$ cat config.mk
export PLATFORM = ihp-sg13g2
export DESIGN_NAME = verilab_pads_gpio_in_cond
export DESIGN_NICKNAME = d
export VERILOG_FILES = /design/src/rtl/proj_param_pkg.sv /design/src/rtl/verilab_pads_pkg.sv /design/src/rtl/verilab_pads_gpio_db_cell.sv /design/src/rtl/verilab_pads_gpio_in_cond.sv
export SDC_FILE = /design/constraint.sdc
export NUM_CORES = 1
export LEC_CHECK = 0
export BUFFER_PORTS_ARGS = -buffer_cell sg13g2_buf_1
export CAP_MARGIN = 20
export CORE_UTILIZATION = 35
export CTS_BUF_LIST = sg13g2_buf_2 sg13g2_buf_4 sg13g2_buf_8
export CTS_CLUSTER_DIAMETER = 120
export DETAILED_ROUTE_END_ITERATION = 8
export GPL_ROUTABILITY_DRIVEN = 0
export SLEW_MARGIN = 20
export SYNTH_ARGS = -nofsm -noshare
export SYNTH_HDL_FRONTEND = slang
export SYNTH_SLANG_ARGS = --single-unit
$ cat constraint.sdc
create_clock -name clk -period 4.4 [get_ports clk]
set_input_delay 0.44 -clock clk [delete_from_list [all_inputs] [get_ports clk]]
set_output_delay 0.44 -clock clk [all_outputs]
set_load 0.005 [all_outputs]
$ cat src/rtl/proj_param_pkg.sv
// Project-wide sizing shared by the pad-ring blocks.
package proj_param_pkg;
    localparam int PROJ_GPIO = 32;
endpackage

$ cat src/rtl/verilab_pads_pkg.sv
// Default widths for the pad-side GPIO input conditioning blocks.
package verilab_pads_pkg;
    localparam int DEFAULT_PRESC_W  = 16;
    localparam int DEFAULT_DB_CNT_W = 8;
endpackage

$ cat src/rtl/verilab_pads_gpio_db_cell.sv
// One GPIO pin: 2-flop synchroniser, tick-based debounce, stable value,
// edge detect and sticky W1C interrupt status bit.
module verilab_pads_gpio_db_cell
    import verilab_pads_pkg::*;
#(
    parameter int DB_CNT_W = DEFAULT_DB_CNT_W
) (
    input  logic                clk,
    input  logic                rst_n,
    input  logic                pad,
    input  logic                tick,
    input  logic [DB_CNT_W-1:0] db_limit,
    input  logic                db_en,
    input  logic                rise_en,
    input  logic                fall_en,
    input  logic                int_clr,
    output logic                stable,
    output logic                status
);

    logic                sync_q1;
    logic                sync_q2;
    logic                stable_q;
    logic                prev_q;
    logic                status_q;
    logic                db_en_q;
    logic [DB_CNT_W-1:0] cnt_q;
    logic [DB_CNT_W-1:0] cnt_inc;
    logic                rise;
    logic                fall;
    logic                set;
    logic                accept;

    // Saturating increment so a long run at the max limit never wraps back to 0.
    assign cnt_inc = (&cnt_q) ? cnt_q : cnt_q + DB_CNT_W'(1);

    assign accept = (db_limit == '0) || (tick && (cnt_inc >= db_limit));

    assign rise = stable_q & ~prev_q;
    assign fall = ~stable_q & prev_q;
    assign set  = (rise & rise_en) | (fall & fall_en);

    always_ff @(posedge clk or negedge rst_n) begin
        if (!rst_n) begin
            sync_q1  <= 1'b0;
            sync_q2  <= 1'b0;
            stable_q <= 1'b0;
            prev_q   <= 1'b0;
            status_q <= 1'b0;
            db_en_q  <= 1'b0;
            cnt_q    <= '0;
        end else begin
            sync_q1  <= pad;
            sync_q2  <= sync_q1;
            db_en_q  <= db_en;
            prev_q   <= stable_q;
            status_q <= set | (status_q & ~int_clr);

            // A mode change restarts the count; the new mode applies from the next cycle.
            if (db_en != db_en_q) begin
                cnt_q <= '0;
            end else if (!db_en) begin
                stable_q <= sync_q2;
                cnt_q    <= '0;
            end else if (sync_q2 == stable_q) begin
                cnt_q <= '0;
            end else if (accept) begin
                stable_q <= sync_q2;
                cnt_q    <= '0;
            end else if (tick) begin
                cnt_q <= cnt_inc;
            end
        end
    end

    assign stable = stable_q;
    assign status = status_q;

endmodule

$ cat src/rtl/verilab_pads_gpio_in_cond.sv
// GPIO input conditioner: shared debounce prescaler, per-pin conditioning
// cells and the registered masked interrupt line.
module verilab_pads_gpio_in_cond
    import verilab_pads_pkg::*;
#(
    parameter int GPIO     = proj_param_pkg::PROJ_GPIO,
    parameter int PRESC_W  = DEFAULT_PRESC_W,
    parameter int DB_CNT_W = DEFAULT_DB_CNT_W
) (
    input  logic                clk,
    input  logic                rst_n,
    input  logic [GPIO-1:0]     pad_in,
    input  logic [PRESC_W-1:0]  presc,
    input  logic [DB_CNT_W-1:0] db_limit,
    input  logic [GPIO-1:0]     db_en,
    input  logic [GPIO-1:0]     rise_en,
    input  logic [GPIO-1:0]     fall_en,
    input  logic [GPIO-1:0]     int_mask,
    input  logic [GPIO-1:0]     int_clr,
    output logic [GPIO-1:0]     gpio_in,
    output logic [GPIO-1:0]     int_status,
    output logic                irq
);

    logic [PRESC_W-1:0] presc_cnt_q;
    logic               tick;
    logic [GPIO-1:0]    status;
    logic               irq_q;

    assign tick = (presc_cnt_q == presc);

    // Using >= lets a lowered presc pull an overshooting counter back to 0 at once.
    always_ff @(posedge clk or negedge rst_n) begin
        if (!rst_n) begin
            presc_cnt_q <= '0;
        end else if (presc_cnt_q >= presc) begin
            presc_cnt_q <= '0;
        end else begin
            presc_cnt_q <= presc_cnt_q + PRESC_W'(1);
        end
    end

    for (genvar i = 0; i < GPIO; i++) begin : g_pin
        verilab_pads_gpio_db_cell #(
            .DB_CNT_W (DB_CNT_W)
        ) u_cell (
            .clk      (clk),
            .rst_n    (rst_n),
            .pad      (pad_in[i]),
            .tick     (tick),
            .db_limit (db_limit),
            .db_en    (db_en[i]),
            .rise_en  (rise_en[i]),
            .fall_en  (fall_en[i]),
            .int_clr  (int_clr[i]),
            .stable   (gpio_in[i]),
            .status   (status[i])
        );
    end

    always_ff @(posedge clk or negedge rst_n) begin
        if (!rst_n) begin
            irq_q <= 1'b0;
        end else begin
            irq_q <= |(status & ~int_mask);
        end
    end

    assign int_status = status;
    assign irq        = irq_q;

endmodule

==> results of run 1 <==
==> routing by layer <==
layer   part of all wire  vias to the layer above  wire (µm)
Metal1                 -                    14480          -
Metal2              0.52                    12740      62440
Metal3              0.46                      599      54920
Metal4             0.027                        4       3250
Metal5          0.000025                        -          3
==> critical path: cells and delay by family <==
family | cells | cell delay, ps
AO/OA/AOI/OAI | 5 | 530
AND/OR/NAND/NOR | 5 | 980
buffers and inverters | 5 | 1030
==> worst min path at each step <==
| stage | to | slack [ps] | cells past startpoint |
|---|---|---|---|
| 2_1_floorplan | g_pin[0].u_cell.sync_q2 | 180 | 0 |
| 3_3_place_gp | g_pin[11].u_cell.sync_q2 | 180 | 0 |
| 3_5_place_dp | g_pin[10].u_cell.sync_q2 | 180 | 0 |
| 4_1_cts | g_pin[17].u_cell.sync_q1 | 50 | 1 |
| 5_1_grt | g_pin[3].u_cell.sync_q1 | 0.6 | 1 |
| 6_report | g_pin[3].u_cell.sync_q1 | 130 | 1 |
==> logic make-up (layout without fill, tap and decap cells) <==
logic type      Yosys count  in the layout  synth area share
xor+xnor                116            116           0.02953
flops                   465            465            0.3996
buf+inv                 784            889            0.1148
compound gates         1076           1076            0.1858
mux                      63             63           0.02005
simple gates           1594           1594            0.2503
==> report_power, final <==
group	switching, mW	internal, mW
combinational	0.452	0.312
clock	1.13	1.36
sequential	0.146	5.97
total	1.73	7.64
==> cell type report <==
cell class	count	area [µm²]
Fill cell	10450	103500
Timing Repair Buffer	614	4618
Inverter	191	1043
Sequential cell	465	22780
Multi-Input combinational cell	2849	27690
Clock buffer	81	1911
Clock inverter	3	21.77
==> placed cells by master, fill, tap and decap left out, drive strengths merged, types with 63 or more instances in the layout <==
cell	n
nor2b	147
dfrbpq	465
a221oi	70
a21oi	354
nand2	274
inv	194
nand4	92
o21ai	479
nand3	166
nor2	343
a22oi	111
nand2b	93
buf	680
and2	87
nor3	176
mux2	63
==> sequential cells by signal, indices dropped and copies added (netlist names) <==
signal,flops
g_pin.u_cell.cnt_q,256
g_pin.u_cell.db_en_q,32
g_pin.u_cell.status,32
g_pin.u_cell.stable,32
g_pin.u_cell.sync_q2,32
g_pin.u_cell.prev_q,32
irq,1
presc_cnt_q,16
g_pin.u_cell.sync_q1,32
==> per-stage QoR <==
step                      cells  setup slack, ps    util
final                      4203             1635  0.3594
after global routing       4203             1294  0.3594
after CTS                  4188             1639  0.3579
after detailed placement   4104             1266  0.3459
after global placement     4104             1309  0.3459
after floorplan            4098             2278       -
==> what timing repair did <==
| action | in CTS | in global routing |
|---|---|---|
| setup buffers | 0 | 0 |
| hold buffers | 0 | 15 |
| hold endpoints to repair | 0 | 15 |
==> impl_metrics.ini, run 1 <==
[place]
dpl_cell_area_mm2 = 0.05589
hpwl_mm = 93.59
port_buffers = 282

[global_routing]
antenna_found_initial = 0
grt_pass1_wl_mm = 184.8
metal3_usage = 0.1330
grt-ovfl-total = 0
grtUsagemetal4 = 0.001124
grt_pass1_vias = 27250
track_usage = 0.07940
use_metal2 = 0.1881
grt.busiest_layer = Metal2
grt_max_degree = 17

[timing]
setup_viol = 0
tns_ps = 0
worstMarginPinSlew_ps = 679.5
slew_headroom = 0.7290
period_minus_slack_ps = 2765
drv_fanout = 1
min_period_over_period = 0.6284
skew_ps = 32.26
hold_ws_ps = 131.3
rsz0062_at_grt = no
report.final.hold_viol_count = 0
slew_viol_final = 0
max_freq_ghz = 0.3617

[worst_setup_path]
worstReg2RegEnd = g_pin[18].u_cell.stable
reg2reg_slack_ps = 1690
cpPeakStageDelay_ps = 470
rr_startpoint = presc_cnt_q[13]
cp_slowest_cell = nand4_1
crit_path_cell_trace = buf_1 > buf_1 > inv_2 > buf_1 > buf_1 > nand2_1 > a21oi_1 > nor4_1 > o21ai_1 > a22oi_1 > nand2b_1 > a21oi_1 > o21ai_1 > nand4_1 > nor3_1
cp-end-kind = register
path_max_fanout = 8
cp.arrival_ps = 2990
crit_end = g_pin[15].u_cell.cnt_q[4]
cp-startpoint = db_limit[2]
cp_common_cell = buf_1
rr_worst_depth = 12
worst_ep_required_time_ps = 4630
worstSetupPathType = primary input to register
startpoint_type = primary input

[pwr]
finalPower_mw = 9.380
leakage_nw = 6673
vdd_drop_max_uv = 3580
power_density_mw_per_mm2 = 161.5

[detailed_routing]
vias = 27830
ant_nets = 0
via_per_inst = 6.621
drc = 0
wl_mm = 120.6
wl_per_cell_um = 28.70
drt_pass1_iterations = 4
drt-initial-drc-count = 1675

[clock_tree]
clock-root-buffer = buf_8
cts_sinks = 465
tritoncts = built
cts_max_level = 4
cts.clk_slew.worst_paths_ps = 40
post_cts_resized = 0
clk_path_buf_depth = 3
clock_latency_ps = 390
numCtsBuffers = 76

[yosys]
syn_inst = 4098
synth_top_area_frac = 0.3996
yosysTopAreaCell = dfrbpq_1
synthTopCellsByCount = o21ai_1, dfrbpq_1, a21oi_1
synth.area.top_cells = dfrbpq_1, o21ai_1, a21oi_1, nor2_1, buf_1
syn_area_mm2 = 0.05701
syn-mean-instance-area_um2 = 13.91
synth_nets = 4316
ys_seq_elements = 465
ys_seq_area_frac = 0.3996
synth_ff_type = dfrbpq_1
synth_most_common_cell = o21ai_1
ys_warn_count = 1
ys_types = 38

[floorplan]
row_count = 106
die-area_mm2 = 0.1924
dieWidth_um = 438.6
initial_core_util = 0.3529
io_pins = 283
core_mm2 = 0.1616
die_h_um = 438.6
taps = 0

[min_path]
hp-start = pad_in[3]
hold_path.class = primary input to register

[finish]
antennaDiodeCount = 0
drive_above_1_share = 0.02784
layout.nets = 4415
stdcell_area_mm2 = 0.05806
syn_to_final_growth_pct = 1.843

[outcome]
violations = fanout limit
outcome = complete, but fails checks

[run]
cap_viol_max_count = 0
No activity file was read; power rests on OpenSTA's default activity.
==> inputs of run 2 (changes only) <==
==> constraint.sdc (replaced) <==
create_clock -name clk -period 2.65 [get_ports clk]
set_input_delay 0.265 -clock clk [delete_from_list [all_inputs] [get_ports clk]]
set_output_delay 0.265 -clock clk [all_outputs]
set_load 0.005 [all_outputs]
==> run 2 against run 1 <==
Count of clock-buffer cells in the layout unchanged. Global-route usage rose by 0.14 points. Largest power group unchanged. Routed wire length rose by 1.8%. Critical path depth down 3. First-iteration DRC count rose by 2.3%. Largest cell class unchanged. Combinational power grew 81%. Power increased by 68%. The run still ends with fanout limit unresolved. Clock power is 68% higher. Worst setup slack worse by 1400 ps. Sequential share of layout area shrank 1.5 points. Cell count increased by 4.1%.
==> impl_metrics.ini, run 2 (synthesis gave the netlist of run 1 again) <==
[floorplan]
io_pins = 283
die_h_um = 438.6
row_count = 106
initial_core_util = 0.3529
die-area_mm2 = 0.1924
taps = 0
dieWidth_um = 438.6
core_mm2 = 0.1616

[global_routing]
grt_pass1_vias = 28170
grt_max_degree = 17
grt-ovfl-total = 0
antenna_found_initial = 0
track_usage = 0.08084
grt_pass1_wl_mm = 189.8

[timing]
setup_ws_ps = 244.7
drv_fanout = 1
slew_viol_final = 0
slew_headroom = 0.7439
hold_ws_ps = 91.98
skew_ps = 17.81
report.final.hold_viol_count = 0
max_freq_ghz = 0.4158
tns_ps = 0
worstMarginPinSlew_ps = 642.2
setup_viol = 0
rsz0062_at_grt = no
period_minus_slack_ps = 2405
min_period_over_period = 0.9077

[clock_tree]
clock-root-buffer = buf_8
cts.clk_slew.worst_paths_ps = 30
clk_path_buf_depth = 3
cts_max_level = 4
clock_latency_ps = 380
numCtsBuffers = 77
post_cts_resized = 0
cts_sinks = 465
tritoncts = built

[detailed_routing]
ant_nets = 0
drc = 0
wl_metal4_mm = 3.796
wl_mm = 122.8
via_per_inst = 6.560
drt-initial-drc-count = 1714
drt_pass1_iterations = 5
wl_per_cell_um = 28.07
vias = 28700
wl_metal2_mm = 63.83
wl_metal3_mm = 55.05

[worst_setup_path]
worstReg2RegEnd = g_pin[6].u_cell.cnt_q[5]
rr_startpoint = g_pin[6].u_cell.cnt_q[3]
path_max_fanout = 8
worstSetupPathType = register to register
crit_end = g_pin[6].u_cell.cnt_q[5]
cp.arrival_ps = 2650
cp-end-kind = register
worst_ep_required_time_ps = 2900
startpoint_type = register
rr_worst_depth = 12
reg2reg_slack_ps = 240
cp-startpoint = g_pin[6].u_cell.cnt_q[3]

[pwr]
leakage_nw = 6574
power_density_mw_per_mm2 = 261.2
vdd_drop_max_uv = 9858

[finish]
antennaDiodeCount = 0
layout.nets = 4587
final_core_util = 0.3735
drive_above_1_share = 0.03840
top_register = g_pin.u_cell.cnt_q
syn_to_final_growth_pct = 5.821
layout_common_cells = buf_1, o21ai_1, dfrbpq_1
layout_commonest_cell = buf_1
largest_reg_flops = 256

[min_path]
hp-start = fall_en[31]
hold_path.class = primary input to register
hold_depth = 3

[outcome]
outcome = complete, but fails checks
violations = fanout limit

[place]
pre_cts_ws_ps = 78.72
port_buffers = 282
hpwl_mm = 94.11

[run]
cap_viol_max_count = 0
==> run 2: cell count changes in the layout (fill, tap and decap cells not counted), sizes merged <==
cell | before | now
buf | 680 | 771
dlygate4sd3 | 15 | 95
inv | 194 | 195
==> run 2: worst max-delay path, cell delays in order (launching register included) <==
cell	delay, ps
dfrbpq_1	270
nand4_1	290
xnor2_1	200
a21oi_2	110
a221oi_1	220
nand4_1	160
a22oi_1	250
nand3_1	170
a22oi_1	150
o21ai_1	110
buf_1	170
nand2_2	100
o21ai_1	80
==> run 2: power breakdown <==
group          total (mW)  internal (mW)  switching, mW
Combinational        1.38          0.613          0.771
Clock                4.21           2.27           1.94
Sequential           10.2           9.92          0.247
==> run 2: worst min-delay path by stage <==
stage,endpoint
global route,g_pin[31].u_cell.status
detailed placement,g_pin[0].u_cell.sync_q2
finish,g_pin[31].u_cell.status
global placement,g_pin[30].u_cell.sync_q2
floorplan,g_pin[0].u_cell.sync_q2
CTS,g_pin[4].u_cell.db_en_q
==> run 2: layout make-up <==
type / count / area, µm²
Clock buffer: 81 / 1911
Clock inverter: 4 / 48.99
Fill cell: 10330 / 101200
Inverter: 191 / 1043
Multi-Input combinational cell: 2849 / 27690
Sequential cell: 465 / 22780
Timing Repair Buffer: 785 / 6858
==> run 2: layer usage <==
layer | vias up | share of wire | track usage
Metal3 | 687 | 0.45 | 0.1341
Metal4 | 22 | 0.031 | 0.0008865
Metal1 | 14850 | - | -
Metal2 | 13140 | 0.52 | 0.1933
Metal5 | - | 0.0011 | 0
==> run 2: per-stage QoR <==
stage / cell area [µm²] / cells / total power [mW]
after floorplan: 57010 / 4098 / 11.01
after global placement: 56820 / 4195 / 11.55
after detailed placement: 56820 / 4195 / 11.57
after CTS: 60320 / 4374 / 15.82
after global routing: 60330 / 4375 / 16.29
final: 60330 / 4375 / 15.76
==> run 2: what timing repair did <==
item,CTS,global route
setup buffers,0,0
endpoints found under the hold margin,94,1
hold buffers,94,1
endpoints found under the setup margin,0,0
==> inputs of run 3 (changes only) <==
--- a/config.mk
+++ b/config.mk
@@ -5,12 +5,12 @@
 export SDC_FILE = /design/constraint.sdc
 export NUM_CORES = 1
 export LEC_CHECK = 0
-export BUFFER_PORTS_ARGS = -buffer_cell sg13g2_buf_1
 export CAP_MARGIN = 20
 export CORE_UTILIZATION = 35
 export CTS_BUF_LIST = sg13g2_buf_2 sg13g2_buf_4 sg13g2_buf_8
 export CTS_CLUSTER_DIAMETER = 120
 export DETAILED_ROUTE_END_ITERATION = 8
+export DONT_BUFFER_PORTS = 1
 export GPL_ROUTABILITY_DRIVEN = 0
 export SLEW_MARGIN = 20
 export SYNTH_ARGS = -nofsm -noshare
==> run 3 against run 2 <==
The run ends with capacitance limit, fanout limit unresolved. Register-to-register slack better by 40 ps. Global-route usage is 0.43 points lower. Largest cell class unchanged. Via count is 5.0% lower. Non-clock buffer count is 458 lower. Worst hold slack worse by 71 ps. Clock skew is 4.5 ps higher.
==> impl_metrics.ini, run 3 (synthesis gave the netlist of run 1 again) <==
[run]
cap_viol_max_count = 1

[finish]
syn_to_final_growth_pct = 0.1114
fillCellCount = 10340
regArea_mm2 = 0.02278
antennaDiodeCount = 0
largest_reg_flops = 256
layout_commonest_cell = o21ai_1
top_register = g_pin.u_cell.cnt_q
stdcell_area_mm2 = 0.05708
layout_common_cells = o21ai_1, dfrbpq_1, a21oi_1
multiInputGateArea_mm2 = 0.02769
layout.nets = 4128
drive_above_1_share = 0.04034

[pwr]
power_density_mw_per_mm2 = 270.5
leakage_nw = 6789
finalPower_mw = 15.44
vdd_drop_max_uv = 5917

[worst_setup_path]
cp_common_cell = a22oi_1
path_max_fanout = 8
cp.arrival_ps = 2620
crit_path_cell_trace = buf_1 > nand3_1 > xnor2_1 > nor2_1 > a221oi_1 > nand4_1 > a22oi_1 > nand3_1 > a22oi_1 > o21ai_1 > buf_1 > a22oi_1 > o21ai_1
worstSetupPathType = register to register
cp_slowest_cell = a22oi_1
worst_ep_required_time_ps = 2900
cp-end-kind = register
startpoint_type = register
cpPeakStageDelay_ps = 250

[timing]
period_minus_slack_ps = 2363
drv_fanout = 2
worstMarginPinSlew_ps = 1700
rsz0062_at_grt = no
slew_viol_final = 0
report.final.hold_viol_count = 0
max_freq_ghz = 0.4231
slew_headroom = 0.3219
min_period_over_period = 0.8919
tns_ps = 0
setup_viol = 0
skew_ps = 22.32

[floorplan]
row_count = 106
dieWidth_um = 438.6
core_mm2 = 0.1616
die_h_um = 438.6
die-area_mm2 = 0.1924
initial_core_util = 0.3529
taps = 0
io_pins = 283

[clock_tree]
clock_latency_ps = 390
cts_sinks = 465
post_cts_resized = 0
tritoncts = built
cts.clk_slew.worst_paths_ps = 30
clk_path_buf_depth = 3
cts_max_level = 4
numCtsBuffers = 76
clock-root-buffer = buf_8

[outcome]
outcome = complete, but fails checks
violations = capacitance limit, fanout limit

[global_routing]
grt-ovfl-total = 0
track_usage = 0.07655
grt_pass1_vias = 26160
grt_pass1_wl_mm = 178.8
antenna_found_initial = 0
grt_max_degree = 466

[detailed_routing]
via_per_inst = 6.961
drt_pass1_iterations = 5
wl_mm = 117.9
vias = 27270
wl_per_cell_um = 30.09
ant_nets = 0
drt-initial-drc-count = 1736
drc = 0

[place]
port_buffers = 0
dpl_cell_area_mm2 = 0.05342
hpwl_mm = 80.21

[min_path]
hold_path.class = primary input to asynchronous set/reset pin
[run 3: cell types whose count changed in the layout (fill, tap and decap cells not counted), sizes merged]
cell / change
buf: -464
dlygate4sd3: +7
inv: -1
[run 3: area by class of cell]
class                   count  area share
clock buffers              82     0.03389
clock inverters             3   0.0003179
inverters                 191     0.01828
multi-input cells        2849      0.4852
flip-flops and latches    465      0.3991
repair buffers            327     0.06326
[run 3: power breakdown]
part	switching, mW	total (mW)	internal [mW]
Clock	1.91	4.20	2.28
Sequential	0.280	10.2	9.94
Combinational	0.555	1.03	0.473
[run 3: metrics by stage]
stage	worst slack (ps)	std cells	utilization	hold WS, ps
floorplan	703.2	4098	-	183.6
global placement	173.1	3727	0.3307	184.2
detailed placement	125.4	3727	0.3307	184.5
CTS	200.2	3908	0.3524	8.164
global route	71.53	3917	0.3533	3.768
finish	286.6	3917	0.3533	20.73
[run 3: repair_timing]
item	CTS	global route
hold endpoints to repair	104	8
setup buffers	0	2
setup endpoints to repair	0	7
hold buffers	96	6
[run 3: worst paths after layout]
kind,start,to,slack (ps),cells after the start
setup reg to reg,g_pin[6].u_cell.cnt_q[0],g_pin[6].u_cell.cnt_q[1],290,13
setup / recovery,g_pin[6].u_cell.cnt_q[0],g_pin[6].u_cell.cnt_q[1],290,13
hold reg to reg,g_pin[26].u_cell.sync_q1,g_pin[26].u_cell.sync_q2,190,0
max in group asynchronous,rst_n,g_pin[0].u_cell.cnt_q[1],1080,1
min in group clk,db_limit[7],g_pin[1].u_cell.cnt_q[7],40,2
hold / removal,rst_n,g_pin[19].u_cell.status,20,0
[run 3: worst max-delay path, delay by kind of cell (launching register included)]
family                 cells  cell delay, ps
AO/OA/AOI/OAI              6             880
XOR/XNOR                   1             190
buffers and inverters      2             340
flip-flops                 1             220
AND/OR/NAND/NOR            4             620
[run 3: metal layers]
layer	routed length (µm)	track usage	vias to the layer above
Metal2	60230	0.1821	12690
Metal1	-	-	13900
Metal5	57	0	-
Metal4	3745	0.0007351	8
Metal3	53830	0.1279	666
